`src/rtl/instr_fetch.sv`:
```
// -----------------------------------------------------------------------------
// instr_fetch
//   Instruction fetch unit. It holds the program counter and issues
//   single-word reads to instruction memory on request. The returned word is
//   captured into an instruction register, which also drives the decoded
//   field outputs.
//
//   Parameters
//     RESET_PC  PC value loaded on reset
//     PC_STEP   word-address increment for the sequential PC
//     TIMEOUT   maximum REQ cycles without imemAck (timeout build only)
//
//   Ports
//     clk, rst            clock; synchronous active-high reset
//     fetchStart          one-cycle pulse: fetch the word at the current pc
//     incPC, brTaken      PC update strobe; brTaken selects brTarget
//     brTarget            branch target address
//     halt                blocks new fetches while high
//     imemReq, imemAddr   instruction-memory read request and address
//     imemAck, imemData   memory response strobe and returned word
//     pc, instr           PC register and instruction register
//     opcode..func        fields decoded from instr
//     instrValid          instr holds a fetched word not yet superseded
//     busy                a memory request is outstanding
//     fetchErr            sticky fetch-timeout flag
//
//   Build option
//     IFETCH_TIMEOUT_EN   when defined, a request that gets no imemAck within
//                         TIMEOUT cycles moves the unit to an error state that
//                         only rst can leave. When undefined, a request waits
//                         indefinitely and fetchErr is tied low.
// -----------------------------------------------------------------------------
module instr_fetch #(
    parameter logic [31:0] RESET_PC = 32'h0000_0000,
    parameter logic [31:0] PC_STEP  = 32'd1,
    parameter int unsigned TIMEOUT  = 255
) (
    input  logic        clk,
    input  logic        rst,
    input  logic        fetchStart,
    input  logic        incPC,
    input  logic        brTaken,
    input  logic [31:0] brTarget,
    input  logic        halt,
    output logic        imemReq,
    output logic [31:0] imemAddr,
    input  logic        imemAck,
    input  logic [31:0] imemData,
    output logic [31:0] pc,
    output logic [31:0] instr,
    output logic [5:0]  opcode,
    output logic [4:0]  rs,
    output logic [4:0]  rt,
    output logic [4:0]  rd,
    output logic [15:0] imm,
    output logic [3:0]  func,
    output logic        instrValid,
    output logic        busy,
    output logic        fetchErr
);

`ifdef IFETCH_TIMEOUT_EN
    typedef enum logic [1:0] {
        IDLE = 2'd0,
        REQ  = 2'd1,
        ERR  = 2'd2
    } state_t;

    localparam int unsigned CW = (TIMEOUT > 1) ? $clog2(TIMEOUT + 1) : 1;
    // Last count value before the error transition; an ack in that same
    // cycle still takes priority.
    localparam logic [CW-1:0] T_LAST = CW'(TIMEOUT - 1);

    logic [CW-1:0] tCount;
`else
    typedef enum logic [1:0] {
        IDLE = 2'd0,
        REQ  = 2'd1
    } state_t;
`endif

    state_t      state;
    logic        pending;
    logic [31:0] pendPC;
    logic [31:0] nextPC;

    // Candidate PC for an incPC strobe in the current cycle. pc is frozen
    // while a request is outstanding, so this is also the value stored for
    // a deferred update.
    always_comb begin
        nextPC = brTaken ? brTarget : (pc + PC_STEP);
    end

    // imemAddr always reflects pc. Updates requested during REQ are parked
    // in pendPC until the ack edge, which keeps the address stable for the
    // whole request.
    assign imemAddr = pc;
    assign busy     = (state == REQ);

    assign opcode = instr[31:26];
    assign rs     = instr[25:21];
    assign rt     = instr[20:16];
    assign rd     = instr[15:11];
    assign imm    = instr[15:0];
    assign func   = instr[3:0];

    always_ff @(posedge clk) begin
        if (rst) begin
            state      <= IDLE;
            pc         <= RESET_PC;
            instr      <= '0;
            instrValid <= 1'b0;
            imemReq    <= 1'b0;
            pending    <= 1'b0;
            pendPC     <= '0;
`ifdef IFETCH_TIMEOUT_EN
            tCount     <= '0;
            fetchErr   <= 1'b0;
`endif
        end else begin
            case (state)
                IDLE: begin
                    if (incPC) begin
                        pc <= nextPC;
                    end
                    if (fetchStart && !halt) begin
                        state      <= REQ;
                        imemReq    <= 1'b1;
                        instrValid <= 1'b0;
`ifdef IFETCH_TIMEOUT_EN
                        tCount     <= '0;
`endif
                    end
                end

                REQ: begin
                    // fetchStart and halt have no effect once a request is out.
                    if (imemAck) begin
                        instr      <= imemData;
                        instrValid <= 1'b1;
                        imemReq    <= 1'b0;
                        state      <= IDLE;
                        pending    <= 1'b0;
                        // A strobe in the ack cycle is the newest update and
                        // supersedes any parked one.
                        if (incPC) begin
                            pc <= nextPC;
                        end else if (pending) begin
                            pc <= pendPC;
                        end
                    end else begin
                        if (incPC) begin
                            pending <= 1'b1;
                            pendPC  <= nextPC;
                        end
`ifdef IFETCH_TIMEOUT_EN
                        if (tCount == T_LAST) begin
                            state    <= ERR;
                            imemReq  <= 1'b0;
                            fetchErr <= 1'b1;
                        end else begin
                            tCount <= tCount + 1'b1;
                        end
`endif
                    end
                end

`ifdef IFETCH_TIMEOUT_EN
                ERR: begin
                    // Terminal until rst; fetchStart and incPC are ignored.
                    imemReq <= 1'b0;
                end
`endif

                default: begin
                    state   <= IDLE;
                    imemReq <= 1'b0;
                end
            endcase
        end
    end

`ifndef IFETCH_TIMEOUT_EN
    assign fetchErr = 1'b0;
`endif

endmodule

```
`config.mk`:
```
export PLATFORM = ihp-sg13g2
export DESIGN_NAME = instr_fetch
export DESIGN_NICKNAME = d
export VERILOG_FILES = /design/src/rtl/instr_fetch.sv
export SDC_FILE = /design/constraint.sdc
export NUM_CORES = 1
export LEC_CHECK = 0
export BUFFER_PORTS_ARGS = -buffer_cell sg13g2_buf_2
export CAP_MARGIN = 30
export CORE_UTILIZATION = 48
export DETAILED_ROUTE_END_ITERATION = 10
export PLACE_DENSITY = 0.78
export SLEW_MARGIN = 25
export SYNTH_ARGS = -nofsm -noshare
export SYNTH_HDL_FRONTEND = slang
export SYNTH_SLANG_ARGS = --single-unit
```
`constraint.sdc`:
```
create_clock -name clk -period 1.3 [get_ports clk]
set_input_delay 0.13 -clock clk [delete_from_list [all_inputs] [get_ports clk]]
set_output_delay 0.13 -clock clk [all_outputs]
set_load 0.005 [all_outputs]
```
### Yosys cells after proc, flatten, opt, wreduce, memory -nomap -nowiden

Cells that the tools add are included.

* add/subtract/negate cells: 1
* eq/ne operators: 5
* muxes and demuxes: 17
* bitwise operators: 1
* reduce and logical (&&, ||, !) cells: 11

Operators with widths (number)
* $mux W32: 5
* $pmux W32 S2: 1
* $add A32 B1 Y32 const B: 1
* $mux W1: 6
* $ne A2 B2 Y1 const B: 3
* $reduce_and A2 Y1: 3
* $reduce_and A3 Y1: 2
* $mux W2: 2
* $pmux W1 S2: 2
* $pmux W2 S2: 1
* $reduce_and A4 Y1: 1
* $reduce_bool A2 Y1: 2
* $ne A3 B2 Y1 const B: 1
* $eq A2 B1 Y1 const B: 1
* $logic_not A2 Y1: 1
* $logic_and A1 B1 Y1: 1
* $logic_not A1 Y1: 1
* $not A1 Y1: 1

* bits in registers: 101
* bits of input ports: 71
* output and inout bits: 141
* logic and storage cells: 42

### Logic depth before layout (Yosys ltp)

Gate-level depths: netlist of the first run.

* word-level depth: 5
* gate-level depth with buffers: 9
* mapped depth without buffers: 6

### Worst setup path before layout of the first run

OpenSTA, ideal clock, no wires.

* path kind: register to register
* start point: register pc[9] (netlist: imemAddr[9])
* end point: register pc[27] (netlist: imemAddr[27])
* data arrival time: 1282 ps
* required time: 1172 ps
* setup slack: -111 ps
* cell stages (with the launch flop): 9
* period minus slack after synthesis: 1411 ps
* cell sequence: dfrbpq_1 buf_8 and4_1 buf_8 nand4_1 nor4_1 xor2_1 a221oi_1 a21oi_1

* longest elaborated chain between the ends: 5
* elaborated cells between the ends (all ways): 6
* those cells by class: 1 x add/sub; 5 x mux

Ends and longest elaborated chain
* start, declared: line 49 `output logic [31:0] pc,`
* start signal, assigned: line 124 `pc <= nextPC;`
* start signal, assigned: line 147 `pc <= nextPC;`
* start signal, assigned: line 149 `pc <= pendPC;`
* $add A32 B1 Y32 *: line 91 `nextPC = brTaken ? brTarget : (pc + PC_STEP);`
* $mux W32 *: line 91
* $mux W32: line 146 `if (incPC) begin`
* $mux W32: line 138 `if (imemAck) begin`
* $pmux W32 S2 *: line 121 `case (state)`

Every way passes the cells marked *; elsewhere a longest branch is shown, timed or not. The select of a mux whose other input is x is not followed.
A chain may end at the register's enable or synchronous reset.

### Worst setup path in the final report of the first run

* start point: register pc[12] (netlist: imemAddr[12])
* end point: register pendPC[26]

* longest elaborated chain between the ends: 2

Ends and longest elaborated chain
* $add A32 B1 Y32: line 91
* $mux W32: line 91
* end signal, assigned: line 154 `pendPC <= nextPC;`
* end, declared: line 84 `logic [31:0] pendPC;`

Every way passes these cells.

==> results.cfg, run 1 <==
[floorplanning]
coreArea_sq_um = 22300
ioPinCount = 212
std_cell_rows = 39
start_util_pct = 49.5
dieArea_sq_um = 34800
tap_cells = 0
die_w_microns = 187
die_y_microns = 187

[logic_synthesis]
ys_ff_latch = 99
syn_area_per_cell_sq_um = 14.2
yosysWarningCount = 1
ys_seq_area_share_pct = 43.9
synth_area_leader_cell = dfrbpq_1
synth_cell_types = 34
syn_inst = 777
synth_area_sq_um = 11000
netlist_top_cells_area = dfrbpq_1, buf_1, nand2_1, a21oi_1, o21ai_1
synth_top_area_share_pct = 43.9

[sta]
setup_viol = 7
rsz0062_at_grt = yes
skew_ns = 0.00734
period_share_pct = 104
setup_tns_ns = -0.236
period_minus_slack_ns = 1.36
worst_slew_margin_rel_pct = 84.9
drv_fanout = 1
drv_slew = 0
max_freq_ghz = 0.737
setup_slack_ns = -0.0564
worst_pin_slew_ns = 0.377
final_hold_viol_count = 0

[drt]
ant_nets = 0
via_per_inst = 5.58
drt_iter0_markers = 548
wl_per_cell_microns = 25.5
wirelength_microns = 29500
drtPass1Iterations = 5
drc_errors = 0
dr_total_vias = 6446

[critical_path]
critPathSlowestCell = and4_2
crit_top_cell = o21ai_1
worst_setup_path_start_kind = flip-flop
crit_family = simple AND/OR/NAND/NOR gates
crit_fanout = 4
setup.worst_path.class = flip-flop to flip-flop
end_kind = flip-flop
cp.buffers_inverters = 2
critPathArrivalTime_ns = 1.52
slowest_delay_ns = 0.23
cp.required_ns = 1.47
crit_chain = and4_2 -> nand4_1 -> buf_4 -> buf_1 -> nor4_2 -> xnor2_1 -> o21ai_1 -> o21ai_1

[cells_and_area]
antenna_cells = 0
fin_area_sq_um = 15200
syn2layout_area_growth_pct = 37.8
layout_common_cells = buf_2, nand2_1, buf_1
layout-drive-gt1-share_pct = 27.2
final_common_cell = buf_2
nets = 1216

[pwr]
p_per_area_nw_per_um2 = 527
p_total_w = 0.00801
ir_drop_mv = 10.8
p_leak_nw = 542

[clock_network]
clock_path_buffers = 2
htreeDepth = 4
numCtsBuffers = 17
path_clk_slew_ns = 0.03
cts_tree = built
clkSinkCount = 99
root_buffer = buf_8
clkLatencyLatePin_ns = 0.30

[worst_hold_path]
hold_path.class = input pin to flip-flop

[outcome]
failed_checks = fanout limit, setup timing
status = finished with violations

[global_route]
antenna_found_initial = 0
overflow = 0
grt_max_degree = 17
grt_pass1_vias = 6249
grt_use_total_pct = 10.8
grt_pass1_wl_microns = 43000

[flow_run]
maxCapViolCount = 0

[placement]
dp_slack_ns = -0.0885
placed_area_sq_um = 13600
place_congestion = 0.514
dp_hpwl_microns = 23100
port_buffers = 210
==> cell type report <==
type	instances	area [sq um]
tie	100	726
fill	1136	7080
timing repair buffer	392	3690
multi-input combinational	518	5010
inverter	17	94.3
clock buffer	17	749
clock inverter	13	70.8
sequential	99	4870
==> per-stage QoR <==
step	cells	hold WS, ns	util (%)
final	1156	0.0103	68.2
after CTS	1141	0.000941	66.8
after global placement	1084	0.271	61.2
after global routing	1156	0.00255	68.2
after detailed placement	1084	0.279	61.2
after floorplan	875	0.236	-
==> sequential cells by signal (all words and copies together), names as in the netlist <==
signal      count
pendPC         32
imemReq         1
instr          32
instrValid      1
imemAddr       32
pending         1
==> layer usage <==
metal	wire, microns	GRT usage [%]	vias to the layer above
Metal1	-	-	3302
Metal2	16600	28.1	2930
Metal3	12000	16.4	212
Metal4	953	0.129	2
Metal5	30	0	-
==> worst reg2reg max path, stage by stage, from the launching register on <==
cell      delay, ns
dfrbpq_1       0.18
and4_2         0.23
nand4_1        0.11
buf_4          0.11
buf_1          0.08
nor4_2         0.19
xnor2_1        0.15
o21ai_1        0.08
o21ai_1        0.09
==> logic make-up (layout without fill, tap and decap cells) <==
kind of cell	count (synthesis)	count (layout)	share of synthesized area [%]
simple gates	294	294	23.2
compound gates	193	193	16.8
buf+inv	158	439	11.7
flops	99	99	43.9
xor+xnor	28	28	3.68
mux	3	3	0.493
other cells	2	100	0.131
==> power breakdown <==
part | internal, W | switching [W]
registers | 0.00427 | 0.0000555
clock network | 0.00187 | 0.000946
logic | 0.000395 | 0.000470
total | 0.00654 | 0.00147
==> what timing repair did <==
action,in CTS,in global routing
setup buffers,8,12
pin swaps,14,31
setup endpoints to repair,20,48
hold buffers,19,3
resized for setup,10,37
endpoints found under the hold margin,19,3
gates cloned,0,0
==> final timing paths <==
kind | endpoint | from | depth (start not counted) | slack [ns]
max | pendPC[26]$_SDFFE_PP0P_ | imemAddr[12]$_SDFFE_PP0P_ | 8 | -0.06
min | instr[24]$_SDFFE_PP0P_ | imemData[24] | 3 | 0.01
max reg2reg | pendPC[26]$_SDFFE_PP0P_ | imemAddr[12]$_SDFFE_PP0P_ | 8 | -0.06
min reg2reg | pendPC[18]$_SDFFE_PP0P_ | pendPC[18]$_SDFFE_PP0P_ | 2 | 0.29
==> cell usage after synthesis <==
| master | number |
|---|---|
| inv_1 | 17 |
| buf_1 | 125 |
| nor4_1 | 4 |
| tielo | 1 |
| buf_8 | 9 |
| or4_1 | 1 |
| a21oi_1 | 95 |
| a221oi_1 | 16 |
| nand3b_1 | 2 |
| nand4_1 | 13 |
| nor2_1 | 44 |
| o21ai_1 | 74 |
| nand3_1 | 23 |
| a22oi_1 | 4 |
| buf_4 | 3 |
| xor2_1 | 15 |
| and3_1 | 9 |
| buf_2 | 4 |
| dfrbpq_1 | 99 |
| mux2_1 | 3 |
| nor4_2 | 6 |
| nor3_1 | 21 |
| and4_1 | 6 |
| nand2b_1 | 14 |
| tiehi | 1 |
| or2_1 | 4 |
| or3_1 | 1 |
| xnor2_1 | 13 |
| nand2_1 | 125 |
| nor3_2 | 1 |
| and4_2 | 1 |
| and2_1 | 9 |
| nor2b_1 | 10 |
| a21o_1 | 4 |
Power figures use the tool's default switching activity.
==> run 2, diff against run 1 <==
- CORE_MARGIN: not set -> 20
==> run 2 against run 1 <==
Net effect: the run still ends with fanout limit, setup timing unresolved; maximum frequency rose by 2.1%; non-clock buffer count rose by 15; clock-buffer cell count up 2; cell area up 0.72%; flip-flop and latch count is the same; global-route usage is 0.31 points lower.
==> results.cfg, run 2 (same netlist as run 1, synthesis figures left out) <==
[floorplanning]
tap_cells = 0
std_cell_rows = 39
start_util_pct = 49.5
dieArea_sq_um = 36700
die_y_microns = 192
coreArea_sq_um = 22300
die_w_microns = 192
ioPinCount = 212

[pwr]
power_frac_clock_pct = 35.3
p_int_w = 0.00656
p_total_w = 0.00804
ir_drop_mv = 6.32
p_switching_w = 0.00148
p_per_area_nw_per_um2 = 525
p_seq_share_pct = 53.8
swShare_pct = 18.4
combPwrFrac_pct = 10.9
p_leak_nw = 536

[sta]
worst_pin_slew_ns = 0.262
period_share_pct = 102
worst_slew_margin_rel_pct = 89.5
drv_slew = 0
setup_viol = 9
final_hold_viol_count = 0
setup_slack_ns = -0.0286
skew_ns = 0.00394
period_minus_slack_ns = 1.33
rsz0062_at_grt = yes
max_freq_ghz = 0.753
drv_fanout = 1

[critical_path]
end_kind = flip-flop
r2r_end = imemAddr[26]$_SDFFE_PP0P_
cp.required_ns = 1.47
setup.worst_path.class = flip-flop to flip-flop
critPathArrivalTime_ns = 1.50
crit_fanout = 5
rr_startpoint = imemAddr[3]$_SDFFE_PP0P_
reg2reg_depth = 9
r2r_setup_slack_ns = -0.03
worst_setup_path_start_kind = flip-flop

[drt]
ant_nets = 0
drc_errors = 0
drt_iter0_markers = 438
wirelength_microns = 30100
wl_per_cell_microns = 25.6
via_per_inst = 5.53
drtPass1Iterations = 4
dr_total_vias = 6484

[outcome]
status = finished with violations
failed_checks = fanout limit, setup timing

[flow_run]
maxCapViolCount = 0

[cells_and_area]
layout_common_cells = buf_2, buf_1, nand2_1
antenna_cells = 0
syn2layout_area_growth_pct = 38.8
fin_area_sq_um = 15300
final_common_cell = buf_2
layout-drive-gt1-share_pct = 25.7
fin_util_pct = 68.7
nets = 1231

[clock_network]
cts_tree = built
clkSinkCount = 99
root_buffer = buf_8
numCtsBuffers = 17
clock_path_buffers = 2
htreeDepth = 4
clkLatencyLatePin_ns = 0.30
path_clk_slew_ns = 0.03

[global_route]
grt_max_degree = 17
antenna_found_initial = 0
grt_pass1_wl_microns = 44000
grt_pass1_vias = 6247
overflow = 0
grt_use_total_pct = 10.5

[worst_hold_path]
hold_path.class = input pin to flip-flop
hold_path_end = instr[23]$_SDFFE_PP0P_
hp-start = imemData[23]
whs_path_depth = 3

[placement]
dp_hpwl_microns = 23400
place_congestion = 0.582
placed_area_sq_um = 13700
port_buffers = 210
## run 2: cell count changes in the layout (fill, tap and decap cells not counted), sizes merged
cell	previous run	this run
dlygate4sd3	22	30
buf	387	396
## run 2: area by class of cell
type                       count  area (sq um)
fill                        1108          6970
multi-input combinational    518          5010
sequential                    99          4870
timing repair buffer         407          3790
clock buffer                  19           764
tie                          100           726
inverter                      17          92.5
clock inverter                13          70.8
## run 2: worst max path at each step
stage	startpoint	end	slack [ns]
after detailed placement	imemAddr[3]$_SDFFE_PP0P_	pendPC[18]$_SDFFE_PP0P_	-0.04
after global placement	imemAddr[3]$_SDFFE_PP0P_	pendPC[18]$_SDFFE_PP0P_	-0.02
after CTS	imemAddr[6]$_SDFFE_PP0P_	pendPC[30]$_SDFFE_PP0P_	-0.04
after floorplan	imemAddr[9]$_SDFFE_PP0P_	imemAddr[27]$_SDFFE_PP0P_	-0.07
final	imemAddr[3]$_SDFFE_PP0P_	imemAddr[26]$_SDFFE_PP0P_	-0.03
after global routing	imemAddr[2]$_SDFFE_PP0P_	pendPC[26]$_SDFFE_PP0P_	-0.13
## run 2: metal layers
metal | up-vias | global-route usage, % | routed length, microns
Metal4 | 0 | 0.306 | 1080
Metal2 | 2951 | 28.1 | 16900
Metal5 | - | 0 | 0
Metal3 | 198 | 15.3 | 12100
Metal1 | 3335 | - | -
## run 2: through the flow
stage               std cells  setup TNS [ns]  hold WS (ns)  worst slack, ns
finish                   1173          -0.127        0.0177          -0.0286
global route             1173           -2.07       0.00196           -0.129
CTS                      1163         -0.0984       0.00131          -0.0356
detailed placement       1089          -0.134         0.274          -0.0387
global placement         1089         -0.0321         0.271          -0.0151
floorplan                 875          -0.277         0.236          -0.0696
## run 2: critical path: stages, from the launching register on
cell and delay (ns):
dfrbpq_1 0.19, and4_2 0.22, nand4_1 0.14, buf_4 0.13, buf_8 0.07, nor4_2 0.13, buf_1 0.13, nor3_1 0.04
a21oi_1 0.08, a21oi_1 0.08
## run 2: repair_timing
action	CTS	global route
resized for setup	7	29
pin swaps	12	27
setup buffers	12	10
endpoints found under the hold margin	30	0
hold buffers	30	0
endpoints found under the setup margin	17	59
## run 2: power groups by stage
| stage | sequential, W | clock, W | combinational [W] |
|---|---|---|---|
| CTS | 0.00432 | 0.00288 | 0.000855 |
| floorplan | 0.00437 | 0 | 0.000439 |
| detailed placement | 0.00436 | 0 | 0.000780 |
| global placement | 0.00436 | 0 | 0.000770 |
| finish | 0.00433 | 0.00284 | 0.000879 |
| global route | 0.00433 | 0.00300 | 0.000965 |
